File: src/rtl/regfile_ctrl_pkg.sv
// rtl/regfile_ctrl_pkg.sv - shared types and rotating-priority search for the regfile write arbiter
package regfile_ctrl_pkg;

    typedef enum logic {SCRUB, ARB} state_t;

    localparam int REG_ADDR_WIDTH = 5;
    localparam int MAX_REQ        = 8;
    localparam int MAX_IDX_W      = 3;

    // Returns {found, index}: first set bit of req at or above ptr, wrapping modulo num_req.
    function automatic logic [MAX_IDX_W:0] rr_search(
        input logic [MAX_REQ-1:0]   req,
        input logic [MAX_IDX_W-1:0] ptr,
        input int                   num_req
    );
        logic                 found;
        logic [MAX_IDX_W-1:0] idx;
        int                   cand;
        found = 1'b0;
        idx   = '0;
        for (int k = 0; k < MAX_REQ; k++) begin
            cand = (int'(ptr) + k) % num_req;
            if (k < num_req && !found && req[cand[MAX_IDX_W-1:0]]) begin
                found = 1'b1;
                idx   = cand[MAX_IDX_W-1:0];
            end
        end
        return {found, idx};
    endfunction

endpackage

File: src/rtl/regfile_write_arbiter_rr_arbiter.sv
// rtl/regfile_write_arbiter_rr_arbiter.sv - combinational round-robin grant selection
module rr_arbiter
    import regfile_ctrl_pkg::*;
#(
    parameter  int NUM_REQ = 3,
    localparam int IDX_W   = $clog2(NUM_REQ)
) (
    input  logic [NUM_REQ-1:0] req,
    input  logic [IDX_W-1:0]   ptr,
    output logic [NUM_REQ-1:0] grant,
    output logic [IDX_W-1:0]   grant_idx
);

    logic [MAX_IDX_W:0] pick;

    always_comb begin
        pick      = rr_search(MAX_REQ'(req), MAX_IDX_W'(ptr), NUM_REQ);
        grant_idx = IDX_W'(pick[MAX_IDX_W-1:0]);
        grant     = pick[MAX_IDX_W] ? (NUM_REQ'(1'b1) << grant_idx) : '0;
    end

endmodule

File: src/rtl/regfile_write_arbiter.sv
// rtl/regfile_write_arbiter.sv - scrubs the register file after reset, then round-robins its write port
module regfile_write_arbiter
    import regfile_ctrl_pkg::*;
#(
    parameter int DATA_WIDTH    = 32,
    parameter int NUM_REGISTERS = 32,
    parameter int NUM_REQ       = 3
) (
    input  logic                                clk,
    input  logic                                rst,
    input  logic [NUM_REQ-1:0]                  req_valid,
    input  logic [NUM_REQ*REG_ADDR_WIDTH-1:0]   req_addr,
    input  logic [NUM_REQ*DATA_WIDTH-1:0]       req_data,
    output logic [NUM_REQ-1:0]                  req_ready,
    output logic [REG_ADDR_WIDTH-1:0]           writeRegister,
    output logic [DATA_WIDTH-1:0]               writeData,
    output logic                                writeEnable,
    output logic                                init_done
);

    localparam int IDX_W = $clog2(NUM_REQ);
    localparam logic [REG_ADDR_WIDTH-1:0] LAST_REG = REG_ADDR_WIDTH'(NUM_REGISTERS - 1);

    state_t                      state_q, state_d;
    logic [REG_ADDR_WIDTH-1:0]   scrub_cnt_q, scrub_cnt_d;
    logic [IDX_W-1:0]            rr_ptr_q, rr_ptr_d;
    logic                        we_q, we_d;
    logic [REG_ADDR_WIDTH-1:0]   wreg_q, wreg_d;
    logic [DATA_WIDTH-1:0]       wdata_q, wdata_d;
    logic                        init_q, init_d;

    logic [NUM_REQ-1:0]          grant;
    logic [IDX_W-1:0]            grant_idx;
    logic [REG_ADDR_WIDTH-1:0]   g_addr;
    logic [DATA_WIDTH-1:0]       g_data;

    rr_arbiter #(.NUM_REQ(NUM_REQ)) u_rr (
        .req       (req_valid),
        .ptr       (rr_ptr_q),
        .grant     (grant),
        .grant_idx (grant_idx)
    );

    always_comb begin
        g_addr = '0;
        g_data = '0;
        for (int i = 0; i < NUM_REQ; i++) begin
            if (grant[i]) begin
                g_addr = req_addr[i*REG_ADDR_WIDTH +: REG_ADDR_WIDTH];
                g_data = req_data[i*DATA_WIDTH +: DATA_WIDTH];
            end
        end
    end

    always_comb begin
        state_d     = state_q;
        scrub_cnt_d = scrub_cnt_q;
        rr_ptr_d    = rr_ptr_q;
        we_d        = 1'b0;
        wreg_d      = wreg_q;
        wdata_d     = wdata_q;
        init_d      = init_q;
        req_ready   = '0;
        case (state_q)
            SCRUB: begin
                we_d        = 1'b1;
                wreg_d      = scrub_cnt_q;
                wdata_d     = '0;
                scrub_cnt_d = scrub_cnt_q + 1'b1;
                if (scrub_cnt_q == LAST_REG) begin
                    state_d = ARB;
                    init_d  = 1'b1;
                end
            end
            ARB: begin
                // Grant is masked during reset so a pending request is never accepted on a reset edge.
                if (!rst) begin
                    req_ready = grant;
                end
                if (|grant) begin
                    we_d     = (g_addr != '0);
                    wreg_d   = g_addr;
                    wdata_d  = g_data;
                    rr_ptr_d = (int'(grant_idx) == NUM_REQ - 1) ? '0 : grant_idx + 1'b1;
                end
            end
        endcase
    end

    always_ff @(posedge clk) begin
        if (rst) begin
            state_q     <= SCRUB;
            scrub_cnt_q <= REG_ADDR_WIDTH'(1);
            rr_ptr_q    <= '0;
            we_q        <= 1'b0;
            wreg_q      <= '0;
            wdata_q     <= '0;
            init_q      <= 1'b0;
        end else begin
            state_q     <= state_d;
            scrub_cnt_q <= scrub_cnt_d;
            rr_ptr_q    <= rr_ptr_d;
            we_q        <= we_d;
            wreg_q      <= wreg_d;
            wdata_q     <= wdata_d;
            init_q      <= init_d;
        end
    end

    assign writeEnable   = we_q;
    assign writeRegister = wreg_q;
    assign writeData     = wdata_q;
    assign init_done     = init_q;

endmodule

File: config.mk
export PLATFORM = ihp-sg13g2
export DESIGN_NAME = regfile_write_arbiter
export DESIGN_NICKNAME = d
export VERILOG_FILES = /design/src/rtl/regfile_ctrl_pkg.sv /design/src/rtl/regfile_write_arbiter_rr_arbiter.sv /design/src/rtl/regfile_write_arbiter.sv
export SDC_FILE = /design/constraint.sdc
export NUM_CORES = 1
export LEC_CHECK = 0
export BUFFER_PORTS_ARGS = -buffer_cell sg13g2_buf_4
export CORE_ASPECT_RATIO = 1.1
export CORE_UTILIZATION = 46
export DETAILED_ROUTE_END_ITERATION = 8
export PLACE_DENSITY = 0.86
export SETUP_SLACK_MARGIN = 0.2
export SYNTH_ARGS = -nofsm -noshare
export SYNTH_HDL_FRONTEND = slang
export SYNTH_SLANG_ARGS = --single-unit
File: constraint.sdc
create_clock -name clk -period 1.4 [get_ports clk]
set_input_delay 0 -clock clk [delete_from_list [all_inputs] [get_ports clk]]
set_output_delay 0 -clock clk [all_outputs]
set_load 0.005 [all_outputs]
File: ihp-sg13g2_excerpts/config.mk
# Some lines of ihp-sg13g2/config.mk
# The design's config.mk overrides what is set with ?=.
export DONT_USE_CELLS += \
sg13g2_lgcp_1 \
sg13g2_sighold \
sg13g2_slgcp_1 \
sg13g2_dfrbp_2
export MIN_ROUTING_LAYER    ?= Metal2
export MAX_ROUTING_LAYER    ?= Metal5
File: ihp-sg13g2_excerpts/tech.lef
# Some lines of ihp-sg13g2/lef/sg13g2_tech.lef
LAYER Metal1
  TYPE ROUTING ;
  DIRECTION HORIZONTAL ;
  PITCH 0.42 ;
  WIDTH 0.16 ;
END Metal1
LAYER Metal2
  TYPE ROUTING ;
  DIRECTION VERTICAL ;
  PITCH 0.48 ;
  WIDTH 0.20 ;
END Metal2
LAYER Metal3
  TYPE ROUTING ;
  DIRECTION HORIZONTAL ;
  PITCH 0.42 ;
  WIDTH 0.20 ;
END Metal3
LAYER Metal4
  TYPE ROUTING ;
  DIRECTION VERTICAL ;
  PITCH 0.48 ;
  WIDTH 0.20 ;
END Metal4
LAYER Metal5
  TYPE ROUTING ;
  DIRECTION HORIZONTAL ;
  PITCH 0.42 ;
  WIDTH 0.20 ;
END Metal5
# Some lines of ihp-sg13g2/lef/sg13g2_stdcell.lef
SITE CoreSite
  CLASS CORE ;
  SIZE 0.48 BY 3.78 ;
END CoreSite
File: ihp-sg13g2_excerpts/setRC.tcl
# Some lines of ihp-sg13g2/setRC.tcl
# Resistance in kohm and capacitance in pF, per um of wire. Final timing uses extracted values instead.
set_layer_rc -layer Metal2 -resistance 2.53519E-03 -capacitance 1.69121E-04
set_layer_rc -layer Metal3 -resistance 1.54329E-03 -capacitance 1.82832E-04
set_layer_rc -layer Metal4 -resistance 6.31424E-04 -capacitance 1.66454E-04
set_layer_rc -layer Metal5 -resistance 6.84051E-04 -capacitance 8.57431E-05
set_wire_rc -signal -resistance 2.07259E-03 -capacitance 1.73072E-04
set_wire_rc -clock -resistance 2.48603E-03 -capacitance 1.44812E-04
File: ihp-sg13g2_excerpts/cells.lib
/* Excerpt of the cell library that the flow read, with its values unchanged. It holds, for a
   selection of cell families, the type with the most instances after synthesis of run 1. Some cells
   of the worst setup path after synthesis of run 1 are included. Delay tables are given for some
   arcs of that path, cut to the rows and columns near its slews and loads. Of an arc's conditions,
   only those that set its delay on the path are kept. Everything else is left out. */
/* ihp-sg13g2/lib/sg13g2_stdcell_typ_1p20V_25C.lib */
library (sg13g2_stdcell_typ_1p20V_25C) {
  delay_model : table_lookup;
  capacitive_load_unit (1,pf);
  leakage_power_unit : "1pW";
  time_unit : "1ns";
  voltage_unit : "1V";
  input_threshold_pct_fall : 50;
  input_threshold_pct_rise : 50;
  nom_temperature : 25;
  nom_voltage : 1.2;
  output_threshold_pct_fall : 50;
  output_threshold_pct_rise : 50;
  slew_lower_threshold_pct_fall : 20;
  slew_lower_threshold_pct_rise : 20;
  slew_upper_threshold_pct_fall : 80;
  slew_upper_threshold_pct_rise : 80;
  operating_conditions (sg13g2_stdcell_typ_1p20V_25C) {
    process : 1;
    temperature : 25;
    voltage : 1.2;
  }
  lu_table_template (TIMING_DELAY_7x7ds1) {
    variable_1 : input_net_transition;
    variable_2 : total_output_net_capacitance;
  }
  cell (sg13g2_a21oi_1) {
    area : 9.072;
    cell_leakage_power : 114.477;
    pin (Y) {
      direction : "output";
      function : "!((A1*A2)+B1)";
    }
    pin (A1) {
      direction : "input";
      capacitance : 0.00301392;
    }
    pin (A2) {
      direction : "input";
      capacitance : 0.00304949;
    }
    pin (B1) {
      direction : "input";
      capacitance : 0.00287829;
    }
  }
  cell (sg13g2_buf_4) {
    area : 14.5152;
    pin (X) {
      direction : "output";
      function : "A";
      timing () {
        related_pin : "A";
        timing_sense : positive_unate;
        timing_type : combinational;
        cell_rise (TIMING_DELAY_7x7ds1) {
          index_1 ("0.0966, 0.174, 0.3294");
          index_2 ("0.001, 0.0936");
          values ( \
            "0.112562, 0.189354", \
            "0.142069, 0.221334", \
            "0.186016, 0.270647" \
          );
        }
      }
    }
    pin (A) {
      direction : "input";
      capacitance : 0.00370215;
    }
  }
  cell (sg13g2_dfrbpq_1) {
    area : 48.9888;
    cell_leakage_power : 510.516;
    pin (Q) {
      direction : "output";
      function : "IQ";
      timing () {
        related_pin : "CLK";
        timing_sense : non_unate;
        timing_type : rising_edge;
        cell_fall (TIMING_DELAY_7x7ds1) {
          index_1 ("0.0186, 0.0966");
          index_2 ("0.001, 0.0234");
          values ( \
            "0.154285, 0.209118", \
            "0.191894, 0.246853" \
          );
        }
      }
    }
    pin (CLK) {
      direction : "input";
      capacitance : 0.00276968;
    }
    pin (D) {
      direction : "input";
      capacitance : 0.00141962;
    }
    pin (RESET_B) {
      direction : "input";
      capacitance : 0.00508666;
    }
    ff (IQ,IQN) {
      clear : "RESET_B'";
      clocked_on : "CLK";
      next_state : "D";
    }
  }
  cell (sg13g2_nand2_1) {
    area : 7.2576;
    cell_leakage_power : 81.2456;
    pin (Y) {
      direction : "output";
      function : "!(A*B)";
    }
    pin (A) {
      direction : "input";
      capacitance : 0.00288593;
    }
    pin (B) {
      direction : "input";
      capacitance : 0.00297812;
    }
  }
  cell (sg13g2_nor2_1) {
    area : 7.2576;
    pin (Y) {
      direction : "output";
      function : "!(A+B)";
      timing () {
        related_pin : "B";
        timing_sense : negative_unate;
        timing_type : combinational;
        cell_fall (TIMING_DELAY_7x7ds1) {
          index_1 ("0.0966, 0.174");
          index_2 ("0.001, 0.0234, 0.039");
          values ( \
            "0.0431965, 0.119781, 0.157191", \
            "0.0545436, 0.154157, 0.198188" \
          );
        }
      }
    }
    pin (A) {
      direction : "input";
      capacitance : 0.00304068;
    }
    pin (B) {
      direction : "input";
      capacitance : 0.00291906;
    }
  }
  cell (sg13g2_o21ai_1) {
    area : 9.072;
    pin (Y) {
      direction : "output";
      function : "!((A1+A2)*B1)";
      timing () {
        related_pin : "B1";
        timing_sense : negative_unate;
        timing_type : combinational;
        when : "(!A1 * A2)";
        cell_rise (TIMING_DELAY_7x7ds1) {
          index_1 ("0.0186, 0.0966");
          index_2 ("0.001, 0.0234");
          values ( \
            "0.0262113, 0.103863", \
            "0.049992, 0.147256" \
          );
        }
      }
    }
    pin (A1) {
      direction : "input";
      capacitance : 0.00337155;
    }
    pin (A2) {
      direction : "input";
      capacitance : 0.0033406;
    }
    pin (B1) {
      direction : "input";
      capacitance : 0.00320963;
    }
  }
}
# Word level (Yosys, flattened, before mapping)
# Index checks and enable logic that the tools add are counted.
[classes]
n_addsub = 4
mul = 0
div_mod_pow = 3
magnitude_cmp = 3
n_eq_ne = 3
shifts = 1
mux = 30
bitwise_logic = 1
n_reduce_logical = 8
[ops]
columns = ["operator", "count"]
rows = [
  ["$mux W32", 4],
  ["$mod A32 B3 Y32 const B", 2],
  ["$pmux W32 S2", 1],
  ["$mod A3 B3 Y32 const B", 1],
  ["$mux W5", 4],
  ["$lt A3 B4 Y1 const B", 3],
  ["$pmux W5 S2", 1],
  ["$bmux W1 S3", 3],
  ["$mux W1", 9],
  ["$mux W3", 3],
  ["$mux W2", 4],
  ["$add A5 B1 Y5 const B", 1],
  ["$eq A5 B5 Y1 const B", 1],
  ["$reduce_bool A5 Y1", 1],
  ["$reduce_and A2 Y1", 2],
  ["$add A2 B1 Y3 const B", 1],
  ["$add A2 B2 Y3 const B", 1],
  ["$reduce_or A3 Y1", 1],
  ["$shl A1 B2 Y3 const A", 1],
  ["$add A2 B1 Y2 const B", 1],
  ["$eq A2 B2 Y1 const B", 1],
  ["$logic_and A1 B1 Y1", 2],
  ["$logic_not A1 Y1", 2],
  ["$ne A2 B1 Y1 const B", 1],
  ["2 further kinds", 2],
]
[word_totals]
reg_bits = 47
latchBits = 0
ramBits = 0
mem_bits_ro = 0
inputBits = 116
out_inout_bits = 42
elab_cells = 60
memories = 0

# Depth between registers and ports, before layout
# Gate-level depths: netlist of run 1.
[depth]
ltp_word = 18
depth_mapped = 8
mapped_depth_nobuf = 6

# Hierarchy
# From an unflattened synthesis of run 1, not the netlist that was laid out.
[unflattened]
cells_unflattened = 329
hier_area_um2 = 5065.0
[by_module_without_submodules]
columns = ["mod", "n_inst", "cells_each", "area_per_inst_um2", "seq_area_each_um2"]
rows = [
  ["regfile_write_arbiter", 1, 313, 4921.7, 2302.5],
  ["rr_arbiter", 1, 16, 143.3, 0.0],
]

# Worst setup path after synthesis of run 1
# No wires, ideal clock.
[synth_timing]
path_kind = "register to register"
startpoint = "reg rr_ptr_q[1]"
endpoint = "reg wreg_q[3] (netlist: writeRegister[3])"
setup_ps = 135
arrival_ps = 944
required_time_ps = 1265
setup_slack_ps = 321
stages_incl_launch_ff = 8
path_buffers = 1
synth_period_minus_slack_ps = 1079
cell_sequence = "dfrbpq_1 > a21o_1 > a221oi_1 > buf_4 > a221oi_1 > o21ai_1 > nor2_1 > nor4_2"
[synth_via]
elab_chain_len = 17
word_cells_on_any_way = 30
classes_between = "2 x add/sub; 3 x div; 1 x eq/ne; 1 x shift; 18 x mux; 5 x reduce/logical"
[synth_lines]
columns = ["item", "line_no", "source"]
rows = [
  ["start, declared", "regfile_write_arbiter.sv:26", "logic [IDX_W-1:0] rr_ptr_q, rr_ptr_d;"],
  ["start signal, assigned", "regfile_write_arbiter.sv:102", "rr_ptr_q <= rr_ptr_d;"],
  ["branches (longest 11 deep; another with $mod A32 B3 Y32)", "--", ""],
  ["$mux W3 (*)", "regfile_write_arbiter_rr_arbiter.sv:19", "grant = pick[MAX_IDX_W] ? (NUM_REQ'(1'b1) << grant_idx) : '0;"],
  ["$mux W5 (3 in series)", "regfile_write_arbiter.sv:48", "if (grant[i]) begin"],
  ["$mux W5", "regfile_write_arbiter.sv:80", "if (|grant) begin"],
  ["$pmux W5 S2", "regfile_write_arbiter.sv:64", "case (state_q)"],
  ["end signal, assigned", "regfile_write_arbiter.sv:104", "wreg_q <= wreg_d;"],
  ["end, declared", "regfile_write_arbiter.sv:28", "logic [REG_ADDR_WIDTH-1:0] wreg_q, wreg_d;"],
]
# Mark *: on every way between the ends. The select of a mux whose other input is x is not followed.
# A chain may end at the register's enable or synchronous reset.

# Worst setup path after layout of run 1
[layout_timing]
startpoint = "reg rr_ptr_q[1]"
endpoint = "reg wreg_q[0] (netlist: writeRegister[0])"
# The elaborated chain is that of the path after synthesis.

# The excerpt's cells in the synthesized netlist of run 1
[synth_cells_by_type]
columns = ["lib_cell", "count", "total_area_um2"]
rows = [
  ["nand2_1", 69, 500.8],
  ["dfrbpq_1", 47, 2302.5],
  ["a21oi_1", 42, 381.0],
  ["nor2_1", 13, 94.3],
  ["o21ai_1", 8, 72.6],
  ["buf_4", 1, 14.5],
  ["other types (22)", 138, 1533.5],
  ["total", 318, 4899.3],
]

# Slew, load and delay along the worst setup path after synthesis of run 1
# No wires, ideal clock.
[synth_path_start]
path_kind = "register to register"
launch_clk_at_ns = 0.0000
[synth_path_arcs]
columns = ["lib_cell", "pins", "edges", "input_slew_ns", "output_load_pF", "arc_delay_ns"]
rows = [
  ["dfrbpq_1", "CLK to Q", "rise to fall", 0.0000, 0.0197, 0.1910],
  ["a21o_1", "A1 to X", "fall to fall", 0.0680, 0.0029, 0.1165],
  ["a221oi_1", "B1 to Y", "fall to rise", 0.0272, 0.0062, 0.1446],
  ["buf_4", "A to X", "rise to rise", 0.1466, 0.0425, 0.1667],
  ["a221oi_1", "A2 to Y", "rise to fall", 0.0628, 0.0031, 0.0837],
  ["o21ai_1", "B1 to Y", "fall to rise", 0.0696, 0.0060, 0.0618],
  ["nor2_1", "B to Y", "rise to fall", 0.0992, 0.0057, 0.0599],
  ["nor4_2", "B to Y", "fall to rise", 0.0522, 0.0014, 0.1198],
]
[synth_capture]
arrival_ns = 0.9441
required_time_ns = 1.2655
setup_slack_ns = 0.3214

==> results of run 1 <==
-- power by group --
part	switching (mW)	internal, mW
Combinational	0.140	0.243
Sequential	0.0111	1.83
Clock	0.280	0.238
Total	0.431	2.31
-- worst max-delay path, cell delays in order (launching register included) --
cell	delay, ns
dfrbpq_2	0.20
a21o_1	0.11
a221oi_1	0.19
buf_2	0.18
buf_8	0.09
a22oi_1	0.09
a21o_1	0.15
a21oi_2	0.07
-- worst max path at each step --
stage | depth (start not counted) | start | to
after global placement | 7 | rr_ptr_q[1] | writeData[27]
final | 7 | rr_ptr_q[1] | writeRegister[0]
after floorplan | 7 | rr_ptr_q[1] | writeRegister[3]
after global routing | 7 | rr_ptr_q[1] | writeRegister[0]
after detailed placement | 7 | rr_ptr_q[1] | writeData[16]
after CTS | 7 | rr_ptr_q[1] | writeRegister[0]
-- cell type report --
cell class,instances,share of cell area [%]
timing repair buffer,209,36.1
multi-input combinational,236,29.1
sequential,47,28.2
tie,47,4.18
clock buffer,9,1.60
inverter,10,0.733
clock inverter,1,0.0667
-- cells in the mapped netlist (all sizes together) --
cell type	number	area [um^2]
or2	1	9.07
a221oi	3	43.5
o21ai	8	72.6
a21o	38	483
xnor2	2	29.0
nand2	70	512
nand2b	4	36.3
xor2	2	29.0
nor2	14	105
a22oi	38	412
nor2b	3	30.8
nand3	2	18.1
dfrbpq	47	2300
nor4	1	21.8
a21oi	43	396
tiehi	1	7.26
and3	2	25.4
inv	10	54.4
and2	3	27.2
buf	24	267
nor3	2	18.1
-- cells by family after synthesis --
| group | after synthesis |
|---|---|
| buffers and inverters | 34 |
| AND/OR/NAND/NOR | 102 |
| XOR/XNOR | 4 |
| AO/OA/AOI/OAI | 130 |
| flip-flops | 47 |
| other | 1 |
-- registers in the layout (all words and copies together) (netlist names) --
signal and flops:
writeRegister 5, writeData 32, init_done 1, rr_ptr_q 2
writeEnable 1, scrub_cnt_q 5, state_q 1
-- routing by layer --
metal   vias up  GRT usage [%]
Metal5        -              0
Metal2     1362           27.0
Metal4        0          0.177
Metal3      103           14.1
Metal1     1592              -
-- cells in the final DEF, fill, tap and decap left out, types with 4 or more instances in the layout --
cell type / synthesis / layout
tiehi: 1 / 47
nor2_1: 13 / 11
nand2_1: 69 / 69
dfrbpq_1: 47 / 46
nand2b_1: 4 / 4
inv_1: 10 / 10
o21ai_1: 8 / 8
a21oi_2: 1 / 18
buf_1: 8 / 21
a21oi_1: 42 / 25
buf_4: 1 / 168
a21o_1: 38 / 38
buf_2: 11 / 13
a22oi_1: 38 / 38
buf_8: 4 / 15
-- stage by stage --
stage / power (mW) / area, um^2 / setup slack (ns) / hold slack (ns) / utilization [%]
2_1_floorplan: 1.98 / 5230 / 0.321 / 0.108 / -
3_3_place_gp: 2.19 / 7550 / 0.170 / 0.163 / 72.9
3_5_place_dp: 2.19 / 7550 / 0.0998 / 0.171 / 72.9
4_1_cts: 2.73 / 7840 / 0.192 / 0.0261 / 75.7
5_1_grt: 2.84 / 8160 / 0.0790 / 0.0289 / 78.8
6_report: 2.74 / 8160 / 0.162 / 0.0418 / 78.8
-- repair_timing --
action,CTS,global route
setup endpoints to repair,28,39
gates resized for setup,12,51
hold buffers,1,0
endpoints found under the hold margin,1,0
setup buffers,10,3
pin swaps,4,58
==> metrics, run 1 <==
core box area just over 10000 um^2; Setup crit end kind register; post-DP HPWL between 10 and 15 mm; # clock sinks 47; nets 676; multi-input logic area 2370 um^2; area grow syn2layout 66.6%; Ports 158; Max VDD drop roughly 5.1 mV; port bufs 157; Critical Path RT approximately 1.5 ns; DR vias 3057; Die H 143 um; Fillers 444; #FFs+latches synth 47; H-tree levels 3; clock buffer count from CTS 9; wl on Metal2 8.04 mm; XOR/XNOR share of the synthesized area 1.19%; die area 19100 um^2; post-synthesis simple-gate area fraction 16.4%; GP Congestion 0.585; max-fanout violation count 0; Iteration-0 DRC Markers 217; post-synthesis compound-gate area fraction 28.7%; Post-DRT Antenna Nets 0; RR Endpoint writeRegister[0]; vias per cell 5.47; hold endpoint writeData[30]; Post-Syn Area roughly 4900 um^2; n_diodes 0; Power Dens Cells 336 nW/um^2; Finished Layout Cells about 560; clock root buffer buf_4; Yosys cell types 28; Final Max Tran Viols 0; gr usage total under 10%; Lkg Pwr 210 nW; initial antenna violation count 0; final setup vio count 0; relative slew slack 89.6%; HP Start req_data[94]; DRC 0; mux cell area share after synthesis 0%; Max Cap Viol 0; setup TNS 0 ns; Crit Path Class reg -> reg; status finished clean; routed length on Metal3 between 5 and 6 mm; post-synthesis sequential area ratio 47.0%; Top Layer Used Metal4; Horiz. Die Dim 133 um; Starting Density 47.3%; post-route minimum period 1.24 ns; DR WL Metal4 599 um; share of cells above drive strength 1 39.9%; Ys Warns 1; worst-skew pair later-pin latency 0.23 ns; clock-pin slew on the worst setup and hold paths around 0.040 ns; GR Overflow Total 0; worst-path fanout max 6; Reg2Reg Setup Slack approximately 0.16 ns; final hold vios 0; global-route wire length before repair 20.6 mm; largest family of logic cells by synthesized area compound AO/OA/AOI/OAI gates; Least-Margin Pin Slew 0.261 ns; Critical Path AT 1.33 ns; tapcell count 0; Sequential cell area between 2000 and 2500 um^2; Cell Rows 28; hold crit path type in -> reg; period utilization 88.5%; Worst setup SP type register; Worst Hold Depth 4; CTS tree built; Worst R2R Start rr_ptr_q[1]; WL final roughly 14 mm; RSZ-0062 raised after global routing true; Worst R2R Path Depth 7; Peak Freq 0.808 GHz; Routed WL per cell around 26 um; mean post-synth cell area 15.4 um^2; Clock Skews around 0.0045 ns; placed cell count ~540; largest net degree at the start of global routing 9; vias in the first global route between 3000 and 4000; Clock Path Buffers 2; post-synthesis instance total 318; DR pass1 iterations 6
No activity file was read; power rests on OpenSTA's default activity.
==> run 2, diff against run 1 <==
Settings changed: ABC_AREA from default to 1, CORE_UTILIZATION 46 to 44, PLACE_DENSITY 0.86 to 0.85.
Clock period 1.4 ns to 1.1 ns, I/O delays scaled along.
==> run 2 against run 1 <==
The run now ends with negative setup slack unresolved. Critical path depth is 8 higher. Total power is 39% higher. Die area is 9.6% higher.
==> metrics, run 2 <==
Horiz. Die Dim between 100 and 150 um; Fillers about 480; share of cells above drive strength 1 49.4%; Setup crit end kind register; Sequential cell area 2310 um^2; Crit Path Class reg -> reg; Cell Rows 30; top post-synthesis cells by count nand2_1 (66), dfrbpq_1 (47), a22oi_1 (37); worst-skew pair later-pin latency 0.24 ns; post-route cell area approximately 9300 um^2; Max Cap Viol 0; gr usage total 10.7%; Worst R2R Path Depth 15; vias per cell 5.57; commonest non-fill, non-tap cell in the layout buf_4; DRC 0; multi-input logic area 2760 um^2; post-synthesis instance total ~360; Finished Layout Cells 634; DR vias between 3000 and 4000; #FFs+latches synth between 40 and 50; Placement Setup Slack -0.353 ns; Die H 150 um; Synth area leaders dfrbpq_1 (43%), nand2_1 (9.0%), a21oi_2 (7.9%); clock-pin slew on the worst setup and hold paths 0.05 ns; CP Cell Sequence xnor2_1 -> buf_2 -> nand2_2 -> nand3_1 -> nor2_2 -> nand3_1 -> buf_1 -> buf_2 -> buf_8 -> a21oi_1 -> a21oi_1 -> nand2_2 -> nor2_1 -> nor2b_2 -> nor2b_1; GR Overflow Total 0; clock root buffer buf_4; Power Dens Cells 411 nW/um^2; WL final 17.3 mm; crit path to writeEnable; critical path startpoint rr_ptr_q[0]; initial antenna violation count 0; most numerous cell in the Yosys netlist nand2_1; area grow syn2layout 75.1%; # clock sinks 47; setup TNS -16.36 ns; Starting Density 44.9%; DR pass1 iterations 4; final hold slack between 0.02 and 0.025 ns; Least-Margin Pin Slew 0.271 ns; core box area between 10000 and 15000 um^2; n_diodes 0; CTS tree built; final hold vios 0; post-DP HPWL approximately 13 mm; H-tree levels 3; Ports 158; DP Area 8420 um^2; buffers and inverters on the worst path 4; Ys Warns 1; die area 21000 um^2; Critical Path AT 1.66 ns; Peak Freq between 0.6 and 0.7 GHz; Clock Skews 0.00892 ns; Max VDD drop 4.77 mV; Post-DRT Antenna Nets 0; family with the most delay on the worst path simple AND/OR/NAND/NOR gates; status finished, violations left; largest net degree at the start of global routing 9; Lkg Pwr around 260 nW; failing checks negative setup slack; Yosys cell types 22; worst setup margin -0.449 ns; vias in the first global route roughly 3600; Final Max Tran Viols 0; top cell type's share of synthesized area between 40% and 50%; post-route minimum period roughly 1.5 ns; Worst setup SP type register; period utilization 141%; post-synth top area cell dfrbpq_1; Routed WL per cell between 20 and 30 um; Reg2Reg Setup Slack -0.45 ns; global-route wire length before repair 24.8 mm; Slowest-stage cell, CP dfrbpq_2; mean post-synth cell area between 10 and 15 um^2; CP max stage delay 0.21 ns; relative slew slack 89.2%; Crit path depth 15; worst-path fanout max 4; Worst R2R Start rr_ptr_q[0]; Clock Path Buffers 2; clock buffer count from CTS 9; placed cell count 597; post-synthesis sequential area ratio 43.5%; port bufs 157; max-fanout violation count 0; RR Endpoint writeEnable; most frequent cells in the layout buf_4 (165), nand2_1 (51), nand2_2 (47), tiehi (47), buf_1 (45); Critical Path RT 1.21 ns; Post-Syn Area 5300 um^2; hold crit path type in -> reg; Top FF cell, synth dfrbpq_1; nets 745; GP Congestion 0.590; Iteration-0 DRC Markers 222; max reg flops 32; tapcell count 0; final setup vio count 43; RSZ-0062 raised after global routing true
## run 2: cell count changes after synthesis, sizes merged, moves of 3 or more
| cell | before | now |
|---|---|---|
| a21o | 38 | 32 |
| a221oi | 3 | 0 |
| and2 | 3 | 0 |
| inv | 10 | 22 |
| nand3 | 2 | 9 |
| nor2 | 14 | 22 |
| nor3 | 2 | 9 |
| nand2b | 4 | 0 |
| nand2 | 70 | 98 |
## run 2: cells by family after synthesis
logic type	share of synthesized area, %
flops	43.5
compound gates	26.5
buf+inv	6.82
xor+xnor	0.548
simple gates	22.6
other cells	0.137
## run 2: layout make-up
type / count / share of cell area (%)
inverters: 22 / 1.66
clock inverters: 1 / 0.0587
repair buffers: 241 / 38.1
flip-flops and latches: 47 / 24.9
multi-input cells: 261 / 29.8
tie cells: 47 / 3.68
clock buffers: 15 / 1.88
## run 2: what timing repair did
action                                  in CTS  in global routing
hold buffers                                 1                  0
endpoints found under the setup margin      44                 46
setup buffers                               13                  7
gates resized for setup                     34                 38
pin swaps                                   11                 29
endpoints found under the hold margin        4                  0
## run 2: tightest hold or removal path, stage by stage
cell and delay, ns:
buf_4 0.06, nand2_2 0.03, a21o_1 0.10, a21oi_2 0.05
## run 2: how the worst min path moves through the flow
stage | startpoint | endpoint | slack (ns) | depth (start not counted)
after detailed placement | rst | writeData[24] | 0.17 | 2
after global routing | req_data[18] | writeData[18] | 0.003 | 4
after floorplan | writeEnable | writeEnable | 0.16 | 0
after global placement | rst | writeData[24] | 0.17 | 2
after CTS | req_data[2] | writeData[2] | 0.01 | 4
final | req_data[17] | writeData[17] | 0.02 | 4
## run 2: routing by layer
layer | GRT usage [%] | wire length (um)
Metal2 | 29.8 | 9570
Metal3 | 14.5 | 6650
Metal4 | 0.549 | 1080
Metal5 | 0 | 0
## run 2: metrics by stage
stage	utilization [%]	power (mW)
2_1_floorplan	-	2.56
3_3_place_gp	71.3	2.90
3_5_place_dp	71.3	2.92
4_1_cts	76.1	3.74
5_1_grt	78.5	3.94
6_report	78.5	3.81
## run 2: power by group
group	switching, mW	total [mW]	internal, mW
Combinational	0.272	0.699	0.427
Sequential	0.0107	2.33	2.32
Clock	0.410	0.776	0.365
Total	0.693	3.81	3.12
==> run 3, diff against run 2 <==
Settings changed: CORE_ASPECT_RATIO 1.1 to 0.5.
==> run 3 against run 2 <==
The run still ends with negative setup slack unresolved. First-iteration DRC count down 16%. Setup slack worse by 0.061 ns. Routed wire length down 5.8%. Clock power up 40%. Sequential share of layout area up 0.29 points. Register-to-register slack worse by 0.06 ns. Maximum frequency down 3.8%. Critical path depth down 3. Worst hold slack better by 0.047 ns. Sequential cell count unchanged. Largest cell class unchanged.
==> metrics, run 3 (synthesis results as in run 2) <==
DR pass1 iterations 4; max-fanout violation count 0; Worst setup SP type register; Horiz. Die Dim 190 um; routed length on Metal3 between 5 and 6 mm; tapcell count 0; relative slew slack 90.1%; final hold slack 0.0668 ns; setup TNS -19.47 ns; RSZ-0062 raised after global routing true; Iteration-0 DRC Markers 187; RR Endpoint writeRegister[0]; failing checks negative setup slack; GR Overflow Total 0; most frequent cells in the layout buf_4 (158), nand2_1 (56), buf_1 (56), tiehi (47), dfrbpq_1 (45); Worst R2R Path Depth 12; share of cells above drive strength 1 46.4%; Lkg Pwr 259 nW; final setup vio count 43; Reg2Reg Setup Slack -0.51 ns; vias in the first global route between 3000 and 4000; Max Cap Viol 0; worst-path fanout max 8; Power Dens Cells 445 nW/um^2; Worst Hold Depth 3; Least-Margin Pin Slew 0.248 ns; Clock Skews 0.00302 ns; Top Layer Used Metal4; Critical Path RT 1.14 ns; area grow syn2layout 72.8%; total power 4.07 mW; Starting Density 45.3%; multi-input logic area around 2700 um^2; Clock Path Buffers 2; # clock sinks 47; final hold vios 0; Setup crit end kind register; n_diodes 0; vias per cell 5.34; hold endpoint writeData[18]; global-route wire length before repair 24.2 mm; Ports 158; status finished, violations left; clock-pin slew on the worst setup and hold paths ~0.030 ns; Crit Path Class reg -> reg; Peak Freq 0.621 GHz; post-route minimum period 1.61 ns; Fillers 448; worst-skew pair later-pin latency 0.17 ns; Sequential cell area 2310 um^2; CTS tree built; Worst R2R Start rr_ptr_q[1]; Final Util 78.3%; H-tree levels 3; WL final 16.3 mm; DR WL Metal4 956 um; gr usage total 9.87%; hold crit path type in -> reg; nets 750; commonest non-fill, non-tap cell in the layout buf_4; clock buffer count from CTS 9; clock root buffer buf_8; port bufs between 150 and 200; DRC 0; largest net degree at the start of global routing 9; Max VDD drop 8.65 mV; max reg flops 32; Post-DRT Antenna Nets 0; worst setup margin -0.509 ns; Cell Rows 20; GP Congestion between 0.5 and 0.6; period utilization 146%; post-route cell area roughly 9000 um^2; Routed WL per cell 25.6 um; wl on Metal2 9.55 mm; Critical Path AT 1.65 ns; Final Max Tran Viols 0; DP Area 8500 um^2; Die H 113 um; die area 21400 um^2; post-DP HPWL 12.9 mm; initial antenna violation count 0; DR vias 3405; core box area 11700 um^2; HP Start rst
-- run 3: per-stage QoR --
stage / cells / setup WS, ns
final: 638 / -0.509
after floorplan: 401 / -0.256
after detailed placement: 609 / -0.382
after global routing: 638 / -0.598
after CTS: 633 / -0.377
after global placement: 609 / -0.262
-- run 3: critical path: stages, from the launching register on --
cell and delay (ns):
dfrbpq_2 0.20, xnor2_1 0.17, nand2_2 0.07, nand3_1 0.10, nor2_2 0.09, nand3_1 0.17, nand2_1 0.11, buf_4 0.15
inv_2 0.04, o21ai_1 0.11, buf_2 0.11, o21ai_1 0.08, a21oi_1 0.08
-- run 3: how the worst max path moves through the flow --
stage / end / cells past startpoint / startpoint
final: writeRegister[0] / 12 / rr_ptr_q[1]
after global routing: req_ready[0] / 12 / rr_ptr_q[1]
after CTS: writeData[1] / 12 / rr_ptr_q[0]
after detailed placement: writeData[1] / 12 / rr_ptr_q[1]
after global placement: writeData[1] / 11 / rr_ptr_q[1]
after floorplan: writeData[22] / 11 / rr_ptr_q[1]
-- run 3: per-layer routing --
metal   vias up  GRT usage, %
Metal5        -             0
Metal4        0         0.478
Metal3      116          13.2
Metal2     1526          27.9
Metal1     1763             -
-- run 3: where the power goes --
part	internal, mW	switching, mW	total, mW
Sequential	2.33	0.0110	2.34
Clock	0.656	0.437	1.09
Combinational	0.385	0.251	0.637
-- run 3: cell type report --
class                      count  area share, %
sequential                    47           25.2
multi-input combinational    261           29.8
clock inverter                 1         0.0595
tie                           47           3.73
clock buffer                  14           2.72
inverter                      22           1.45
timing repair buffer         246           37.0
-- run 3: timing repair --
item / CTS / global route
endpoints found under the setup margin: 44 / 46
gates resized for setup: 24 / 20
hold buffers: 1 / 0
endpoints found under the hold margin: 3 / 0
setup buffers: 8 / 5
pin swaps: 3 / 11
